<file path="src/rtl/alu_pkg.sv">
// Shared opcodes and FSM encodings for the multi-cycle ALU.
package alu_pkg;

  localparam int unsigned OP_W = 4;

  localparam logic [OP_W-1:0] OP_AND  = 4'd0;
  localparam logic [OP_W-1:0] OP_OR   = 4'd1;
  localparam logic [OP_W-1:0] OP_ADD  = 4'd2;
  localparam logic [OP_W-1:0] OP_SUB  = 4'd3;
  localparam logic [OP_W-1:0] OP_SLTU = 4'd4;
  localparam logic [OP_W-1:0] OP_SBC  = 4'd5;
  localparam logic [OP_W-1:0] OP_ADC  = 4'd6;
  localparam logic [OP_W-1:0] OP_XOR  = 4'd7;
  localparam logic [OP_W-1:0] OP_MULU = 4'd8;
  localparam logic [OP_W-1:0] OP_DIVU = 4'd9;

  typedef enum logic [1:0] {
    S_IDLE = 2'd0,
    S_ITER = 2'd1,
    S_DONE = 2'd2
  } state_t;

endpackage

</file>
<file path="src/rtl/alu_addsub.sv">
// Width-generic carry-lookahead adder/subtractor: sum = a + (invert_b ? ~b : b) + cin.
module alu_addsub #(
  parameter int unsigned WIDTH = 8
) (
  input  logic [WIDTH-1:0] a,
  input  logic [WIDTH-1:0] b,
  input  logic             cin,
  input  logic             invert_b,
  output logic [WIDTH-1:0] sum,
  output logic             cout
);

  logic [WIDTH-1:0] bx;
  logic [WIDTH-1:0] g;
  logic [WIDTH-1:0] p;
  logic [WIDTH:0]   c;

  assign bx = invert_b ? ~b : b;
  assign g  = a & bx;
  assign p  = a ^ bx;

  // Each carry expanded from generate/propagate terms, no ripple through c[].
  always_comb begin
    logic acc;
    logic pp;
    c = '0;
    c[0] = cin;
    for (int i = 0; i < int'(WIDTH); i++) begin
      acc = g[i];
      pp  = p[i];
      for (int j = i - 1; j >= 0; j--) begin
        acc = acc | (pp & g[j]);
        pp  = pp & p[j];
      end
      c[i+1] = acc | (pp & cin);
    end
  end

  assign sum  = p ^ c[WIDTH-1:0];
  assign cout = c[WIDTH];

endmodule

</file>
<file path="src/rtl/alu_mc.sv">
// Registered ALU: single-cycle logic/arith ops, iterative MULU (shift-add) and DIVU (restoring).
module alu_mc
  import alu_pkg::*;
#(
  parameter int unsigned WIDTH = 8
) (
  input  logic             clk,
  input  logic             rst,
  input  logic             start,
  input  logic [3:0]       op,
  input  logic [WIDTH-1:0] data_a,
  input  logic [WIDTH-1:0] data_b,
  output logic [WIDTH-1:0] result,
  output logic [WIDTH-1:0] result_hi,
  output logic             zero,
  output logic             carry,
  output logic             dz,
  output logic             busy,
  output logic             done
);

  localparam int unsigned CNT_W = $clog2(WIDTH + 1);

  state_t             state_q, state_d;
  logic [CNT_W-1:0]   cnt_q, cnt_d;
  logic               div_q, div_d;
  logic [WIDTH-1:0]   b_q, b_d;
  logic [WIDTH-1:0]   hi_q, hi_d;
  logic [WIDTH-1:0]   lo_q, lo_d;
  logic [WIDTH-1:0]   result_d, result_hi_d;
  logic               zero_d, carry_d, dz_d, busy_d, done_d;

  logic [WIDTH-1:0]   add_a, add_b, add_sum;
  logic               add_cin, add_inv, add_cout;

  logic               accept;
  logic [WIDTH:0]     shifted;
  logic [WIDTH:0]     mul_sum;
  logic [WIDTH-1:0]   mul_hi, mul_lo;
  logic               div_ok;
  logic [WIDTH-1:0]   div_rem, div_quo;
  logic [WIDTH-1:0]   single_res;

  assign accept = start & ~busy;

  alu_addsub #(.WIDTH(WIDTH)) u_addsub (
    .a        (add_a),
    .b        (add_b),
    .cin      (add_cin),
    .invert_b (add_inv),
    .sum      (add_sum),
    .cout     (add_cout)
  );

  // Shared adder steering: iteration datapath while in ITER, otherwise the incoming op.
  always_comb begin
    add_a   = data_a;
    add_b   = data_b;
    add_cin = 1'b0;
    add_inv = 1'b0;
    if (state_q == S_ITER) begin
      add_b = b_q;
      if (div_q) begin
        add_a   = shifted[WIDTH-1:0];
        add_cin = 1'b1;
        add_inv = 1'b1;
      end else begin
        add_a = hi_q;
      end
    end else begin
      unique case (op)
        OP_ADC:          add_cin = carry;
        OP_SUB, OP_SLTU: begin add_cin = 1'b1;   add_inv = 1'b1; end
        OP_SBC:          begin add_cin = ~carry; add_inv = 1'b1; end
        default:         add_cin = 1'b0;
      endcase
    end
  end

  // One multiply step: conditionally add multiplicand to the high half, then shift right.
  assign mul_sum = lo_q[0] ? {add_cout, add_sum} : {1'b0, hi_q};
  assign mul_hi  = mul_sum[WIDTH:1];
  assign mul_lo  = {mul_sum[0], lo_q[WIDTH-1:1]};

  // One restoring-divide step; a set top bit of the shifted remainder guarantees the trial fits.
  assign shifted = {hi_q, lo_q[WIDTH-1]};
  assign div_ok  = shifted[WIDTH] | add_cout;
  assign div_rem = div_ok ? add_sum : shifted[WIDTH-1:0];
  assign div_quo = {lo_q[WIDTH-2:0], div_ok};

  // Single-cycle op results; carry/borrow taken from the shared adder.
  always_comb begin
    single_res = '0;
    unique case (op)
      OP_AND:                  single_res = data_a & data_b;
      OP_OR:                   single_res = data_a | data_b;
      OP_XOR:                  single_res = data_a ^ data_b;
      OP_ADD, OP_ADC,
      OP_SUB, OP_SBC:          single_res = add_sum;
      OP_SLTU:                 single_res = {{(WIDTH-1){1'b0}}, ~add_cout};
      default:                 single_res = '0;
    endcase
  end

  // Next-state and next-register values.
  always_comb begin
    state_d     = state_q;
    cnt_d       = cnt_q;
    div_d       = div_q;
    b_d         = b_q;
    hi_d        = hi_q;
    lo_d        = lo_q;
    result_d    = result;
    result_hi_d = result_hi;
    zero_d      = zero;
    carry_d     = carry;
    dz_d        = dz;
    busy_d      = busy;
    done_d      = 1'b0;

    unique case (state_q)
      S_ITER: begin
        cnt_d = cnt_q + CNT_W'(1);
        if (div_q) begin
          hi_d = div_rem;
          lo_d = div_quo;
        end else begin
          hi_d = mul_hi;
          lo_d = mul_lo;
        end
        if (cnt_q == CNT_W'(WIDTH - 1)) begin
          result_d    = div_q ? div_quo : mul_lo;
          result_hi_d = div_q ? div_rem : mul_hi;
          zero_d      = div_q ? (div_quo == '0) : (mul_lo == '0);
          dz_d        = div_q & (b_q == '0);
          busy_d      = 1'b0;
          done_d      = 1'b1;
          state_d     = S_DONE;
        end
      end
      default: begin
        state_d = S_IDLE;
        if (accept) begin
          if (op == OP_MULU || op == OP_DIVU) begin
            div_d   = (op == OP_DIVU);
            b_d     = data_b;
            hi_d    = '0;
            lo_d    = data_a;
            cnt_d   = '0;
            busy_d  = 1'b1;
            state_d = S_ITER;
          end else begin
            result_d    = single_res;
            result_hi_d = '0;
            zero_d      = (single_res == '0);
            dz_d        = 1'b0;
            done_d      = 1'b1;
            state_d     = S_DONE;
            unique case (op)
              OP_ADD, OP_ADC: carry_d = add_cout;
              OP_SUB, OP_SBC: carry_d = ~add_cout;
              default:        carry_d = carry;
            endcase
          end
        end
      end
    endcase
  end

  // State, datapath and output registers.
  always_ff @(posedge clk or posedge rst) begin
    if (rst) begin
      state_q   <= S_IDLE;
      cnt_q     <= '0;
      div_q     <= 1'b0;
      b_q       <= '0;
      hi_q      <= '0;
      lo_q      <= '0;
      result    <= '0;
      result_hi <= '0;
      zero      <= 1'b1;
      carry     <= 1'b0;
      dz        <= 1'b0;
      busy      <= 1'b0;
      done      <= 1'b0;
    end else begin
      state_q   <= state_d;
      cnt_q     <= cnt_d;
      div_q     <= div_d;
      b_q       <= b_d;
      hi_q      <= hi_d;
      lo_q      <= lo_d;
      result    <= result_d;
      result_hi <= result_hi_d;
      zero      <= zero_d;
      carry     <= carry_d;
      dz        <= dz_d;
      busy      <= busy_d;
      done      <= done_d;
    end
  end

endmodule
</file>
<file path="config.mk">
export PLATFORM = asap7
export DESIGN_NAME = alu_mc
export DESIGN_NICKNAME = d
export VERILOG_FILES = /design/src/rtl/alu_pkg.sv /design/src/rtl/alu_addsub.sv /design/src/rtl/alu_mc.sv
export SDC_FILE = /design/constraint.sdc
export NUM_CORES = 1
export LEC_CHECK = 0
export ABC_AREA = 0
export BUFFER_PORTS_ARGS = -buffer_cell BUFx3_ASAP7_75t_R
export CAP_MARGIN = 20
export CELL_PAD_IN_SITES_DETAIL_PLACEMENT = 0
export CELL_PAD_IN_SITES_GLOBAL_PLACEMENT = 2
export CORE_ASPECT_RATIO = 1.2
export CORE_MARGIN = 2.5
export CORE_UTILIZATION = 40
export CORNER = WC
export CTS_CLUSTER_DIAMETER = 30
export DETAILED_ROUTE_END_ITERATION = 10
export GPL_TIMING_DRIVEN = 0
export PLACE_DENSITY_LB_ADDON = 0.08
export SKIP_CTS_REPAIR_TIMING = 1
export SKIP_LAST_GASP = 1
export SLEW_MARGIN = 20
export SYNTH_ARGS = -nofsm -noshare
export SYNTH_HDL_FRONTEND = slang
export SYNTH_SLANG_ARGS = --single-unit
</file>
<file path="constraint.sdc">
# times in ps, capacitances in fF
create_clock -name clk -period 1410 [get_ports clk]
set_input_delay 423 -clock clk [delete_from_list [all_inputs] [get_ports clk]]
set_output_delay 423 -clock clk [all_outputs]
set_load 1 [all_outputs]
</file>
==> flow_summary_export.csv <==
group,metric,value,unit
min_path,hold_start,"result[4]",
global_route,grt_pass1_wl,2890,um
sta,period_share,0.809,
critical_path,cp.arrival,1203,ps
detailed_routing,drt-initial-drc-count,98,
critical_path,crit_type,"in2reg",
clock_tree,cts_buffers,5,
run_status,outcome,"finished clean",
sta,period_needed,1141,ps
min_path,hold_depth,1,
pwr,p_per_area,857,nW/um2
logic_synthesis,async_reset_ff_frac,1.00,
logic_synthesis,ys.flop_type,"DFFASRHQNx1",
detailed_routing,routedWlPerCell,2.53,um
logic_synthesis,ys_types,46,
detailed_routing,detailedRoute.firstPassIterationCount,4,
final_layout,fin_area,78.8,um2
logic_synthesis,yosysMostFrequentCell,"INVx1",
placed_design,dp_hpwl,1560,um
floorplan,pin_count,44,
logic_synthesis,synth_top_area_share,0.287,
sta,slew_headroom,0.363,
floorplan,die_h,19.4,um
global_route,grt_max_degree,24,
critical_path,cp.required,1472,ps
sta,slew_violations,0,
final_layout,regArea,19.7,um2
min_path,hold_end,"result[4]",
logic_synthesis,syn-instance-count,553,
final_layout,final_layout_size_suffix_gt1_frac,0.364,
sta,max_freq,0.876,GHz
floorplan,fp.dieW,17.0,um
final_layout,multi_input_area,42.9,um2
final_layout,final_core_util,0.473,
sta,setup_viol,0,
detailed_routing,via_count,5457,
pwr,p_leak,953,nW
logic_synthesis,synth_area,68.7,um2
clock_tree,cts_max_level,2,
logic_synthesis,ys_seq_area_frac,0.287,
logic_synthesis,synth_largest_area_cell,"DFFASRHQNx1",
final_layout,antenna-diode-count,0,
sta,fin_setup_tns,0,ps
detailed_routing,drc_errors,0,
sta,skew,7.34,ps
global_route,grt_use_total,0.0707,
logic_synthesis,yosys_warnings,1,
final_layout,fillers,922,
clock_tree,cts_root_buffer,"BUFx4",
sta,finalHoldViolCount,0,
floorplan,initial_core_util,0.412,
clock_tree,clk_latency,90,ps
logic_synthesis,ys_top_cells_by_count,"INVx1 (69), AO21x1 (60), DFFASRHQNx1 (52)",
sta,fin_hold_ws,83.1,ps
detailed_routing,wl,1920,um
pwr,ir_drop,0.000336,V
critical_path,timing.rr.start,"state_q[0]",
clock_tree,numClockSinks,52,
critical_path,crit_fanout,9,
clock_tree,clk_pin_slew,47,ps
floorplan,core_area,167,um2
floorplan,fp.dieArea,328,um2
min_path,hold_path_class,"reg2reg",
final_layout,area_growth,14.7,%
placed_design,placedInstanceArea,78.1,um2
logic_synthesis,ys_top_cells_by_area,"DFFASRHQNx1 (29%), AO21x1 (7.6%), OA21x2 (4.8%)",
sta,tightest_slew,204,ps
critical_path,r2r_slack,474,ps
global_route,grt_overflow,0,
global_route,grt_pass1_vias,4998,
critical_path,r2r_cells,13,
logic_synthesis,synth_seq_cells,52,
run,maxCapViolCount,0,
detailed_routing,ant_nets,0,
placed_design,routabilityCongestion,0.597,
critical_path,cp-start-kind,"input pin",
floorplan,row_count,52,
logic_synthesis,syn_avg_cell_area,0.124,um2
sta,rsz0062_at_grt,"no",
clock_tree,clockBufferDepth,2,
clock_tree,cts_tree,"done",
detailed_routing,vias_per_cell,7.20,
final_layout,nets,679,
critical_path,worstReg2RegEnd,"zero",
critical_path,worst_setup_path_end_kind,"register",
placed_design,io_buffer_count,40,
pwr,p_total,0.0675,mW
## critical path: stages
cell      delay [ps]
BUFx3             25
INVx1             25
OR3x1             39
AOI221x1          97
AO21x1            57
AO32x1            66
AND2x2            45
FAx1              46
FAx1             153
OAI21x1           48
NOR2x1            24
AND4x1            47
AND5x1            64
AO211x2           41
## cell type report
class / instances / area share
buffer: 34 / 0.0366
clock buffer: 6 / 0.00740
clock inverter: 2 / 0.00240
inverter: 71 / 0.0409
multi-input combinational: 395 / 0.544
sequential: 52 / 0.250
tap: 104 / 0.0385
tie: 52 / 0.0289
timing repair buffer: 42 / 0.0510
## how the worst max path moves through the flow
stage / startpoint / endpoint / slack [ps] / cells after the start
finish: op[0] / zero / 269 / 14
global route: op[0] / zero / 258 / 14
detailed placement: op[0] / zero / 179 / 14
CTS: op[0] / zero / 278 / 14
global placement: op[0] / zero / 181 / 14
floorplan: op[2] / zero / 266 / 14
## registers in the layout, indices dropped and copies added (netlist names)
signal	count
zero	1
cnt_q	4
b_q	8
done	1
carry	1
busy	1
hi_q	8
state_q	2
result	8
dz	1
div_q	1
result_hi	8
lo_q	8
## metrics by stage
| step | std cells | setup slack [ps] |
|---|---|---|
| floorplan | 604 | 266 |
| global placement | 748 | 181 |
| detailed placement | 750 | 179 |
| CTS | 758 | 278 |
| global route | 758 | 258 |
| finish | 758 | 269 |
## placed cells by master, fill, tap and decap left out, types with 12 or more instances in the layout
cell type / instances
NAND2x1: 36
TIEHIx1: 52
AO221x1: 12
DFFASRHQNx1: 52
XNOR2x2: 17
AOI21x1: 14
OR2x2: 13
AND2x2: 35
AND3x1: 31
INVx1: 68
NOR2x1: 20
BUFx3: 45
AO21x1: 60
OA211x2: 22
OA21x2: 32
BUFx2: 27
OR3x1: 13
## per-layer routing
| layer | global-route usage | share of wire | up-vias | wire length (um) |
|---|---|---|---|---|
| M7 | 0 | 0 | - | 0 |
| M6 | 0 | 0 | 0 | 0 |
| M5 | 0.0130 | 0.019 | 0 | 37 |
| M4 | 0.0225 | 0.078 | 27 | 149 |
| M3 | 0.155 | 0.52 | 251 | 992 |
| M2 | 0.150 | 0.38 | 3101 | 737 |
| M1 | - | - | 2078 | - |
## report_power, final
group	switching (mW)	total, mW	internal [mW]	leakage, nW
clock network	0.0118	0.0181	0.00628	12.4
logic	0.0140	0.0267	0.0119	820
registers	0	0.0227	0.0226	120
total	0.0258	0.0675	0.0408	953
## logic make-up after synthesis
group,Yosys count,synth area share
buffers and inverters,105,0.0884
flip-flops,52,0.287
adder cells (fa/ha/maj),10,0.0223
XOR/XNOR,25,0.0585
other,1,0.000636
AND/OR/NAND/NOR,177,0.236
AO/OA/AOI/OAI,183,0.308
(Power assumes the default switching activity.)
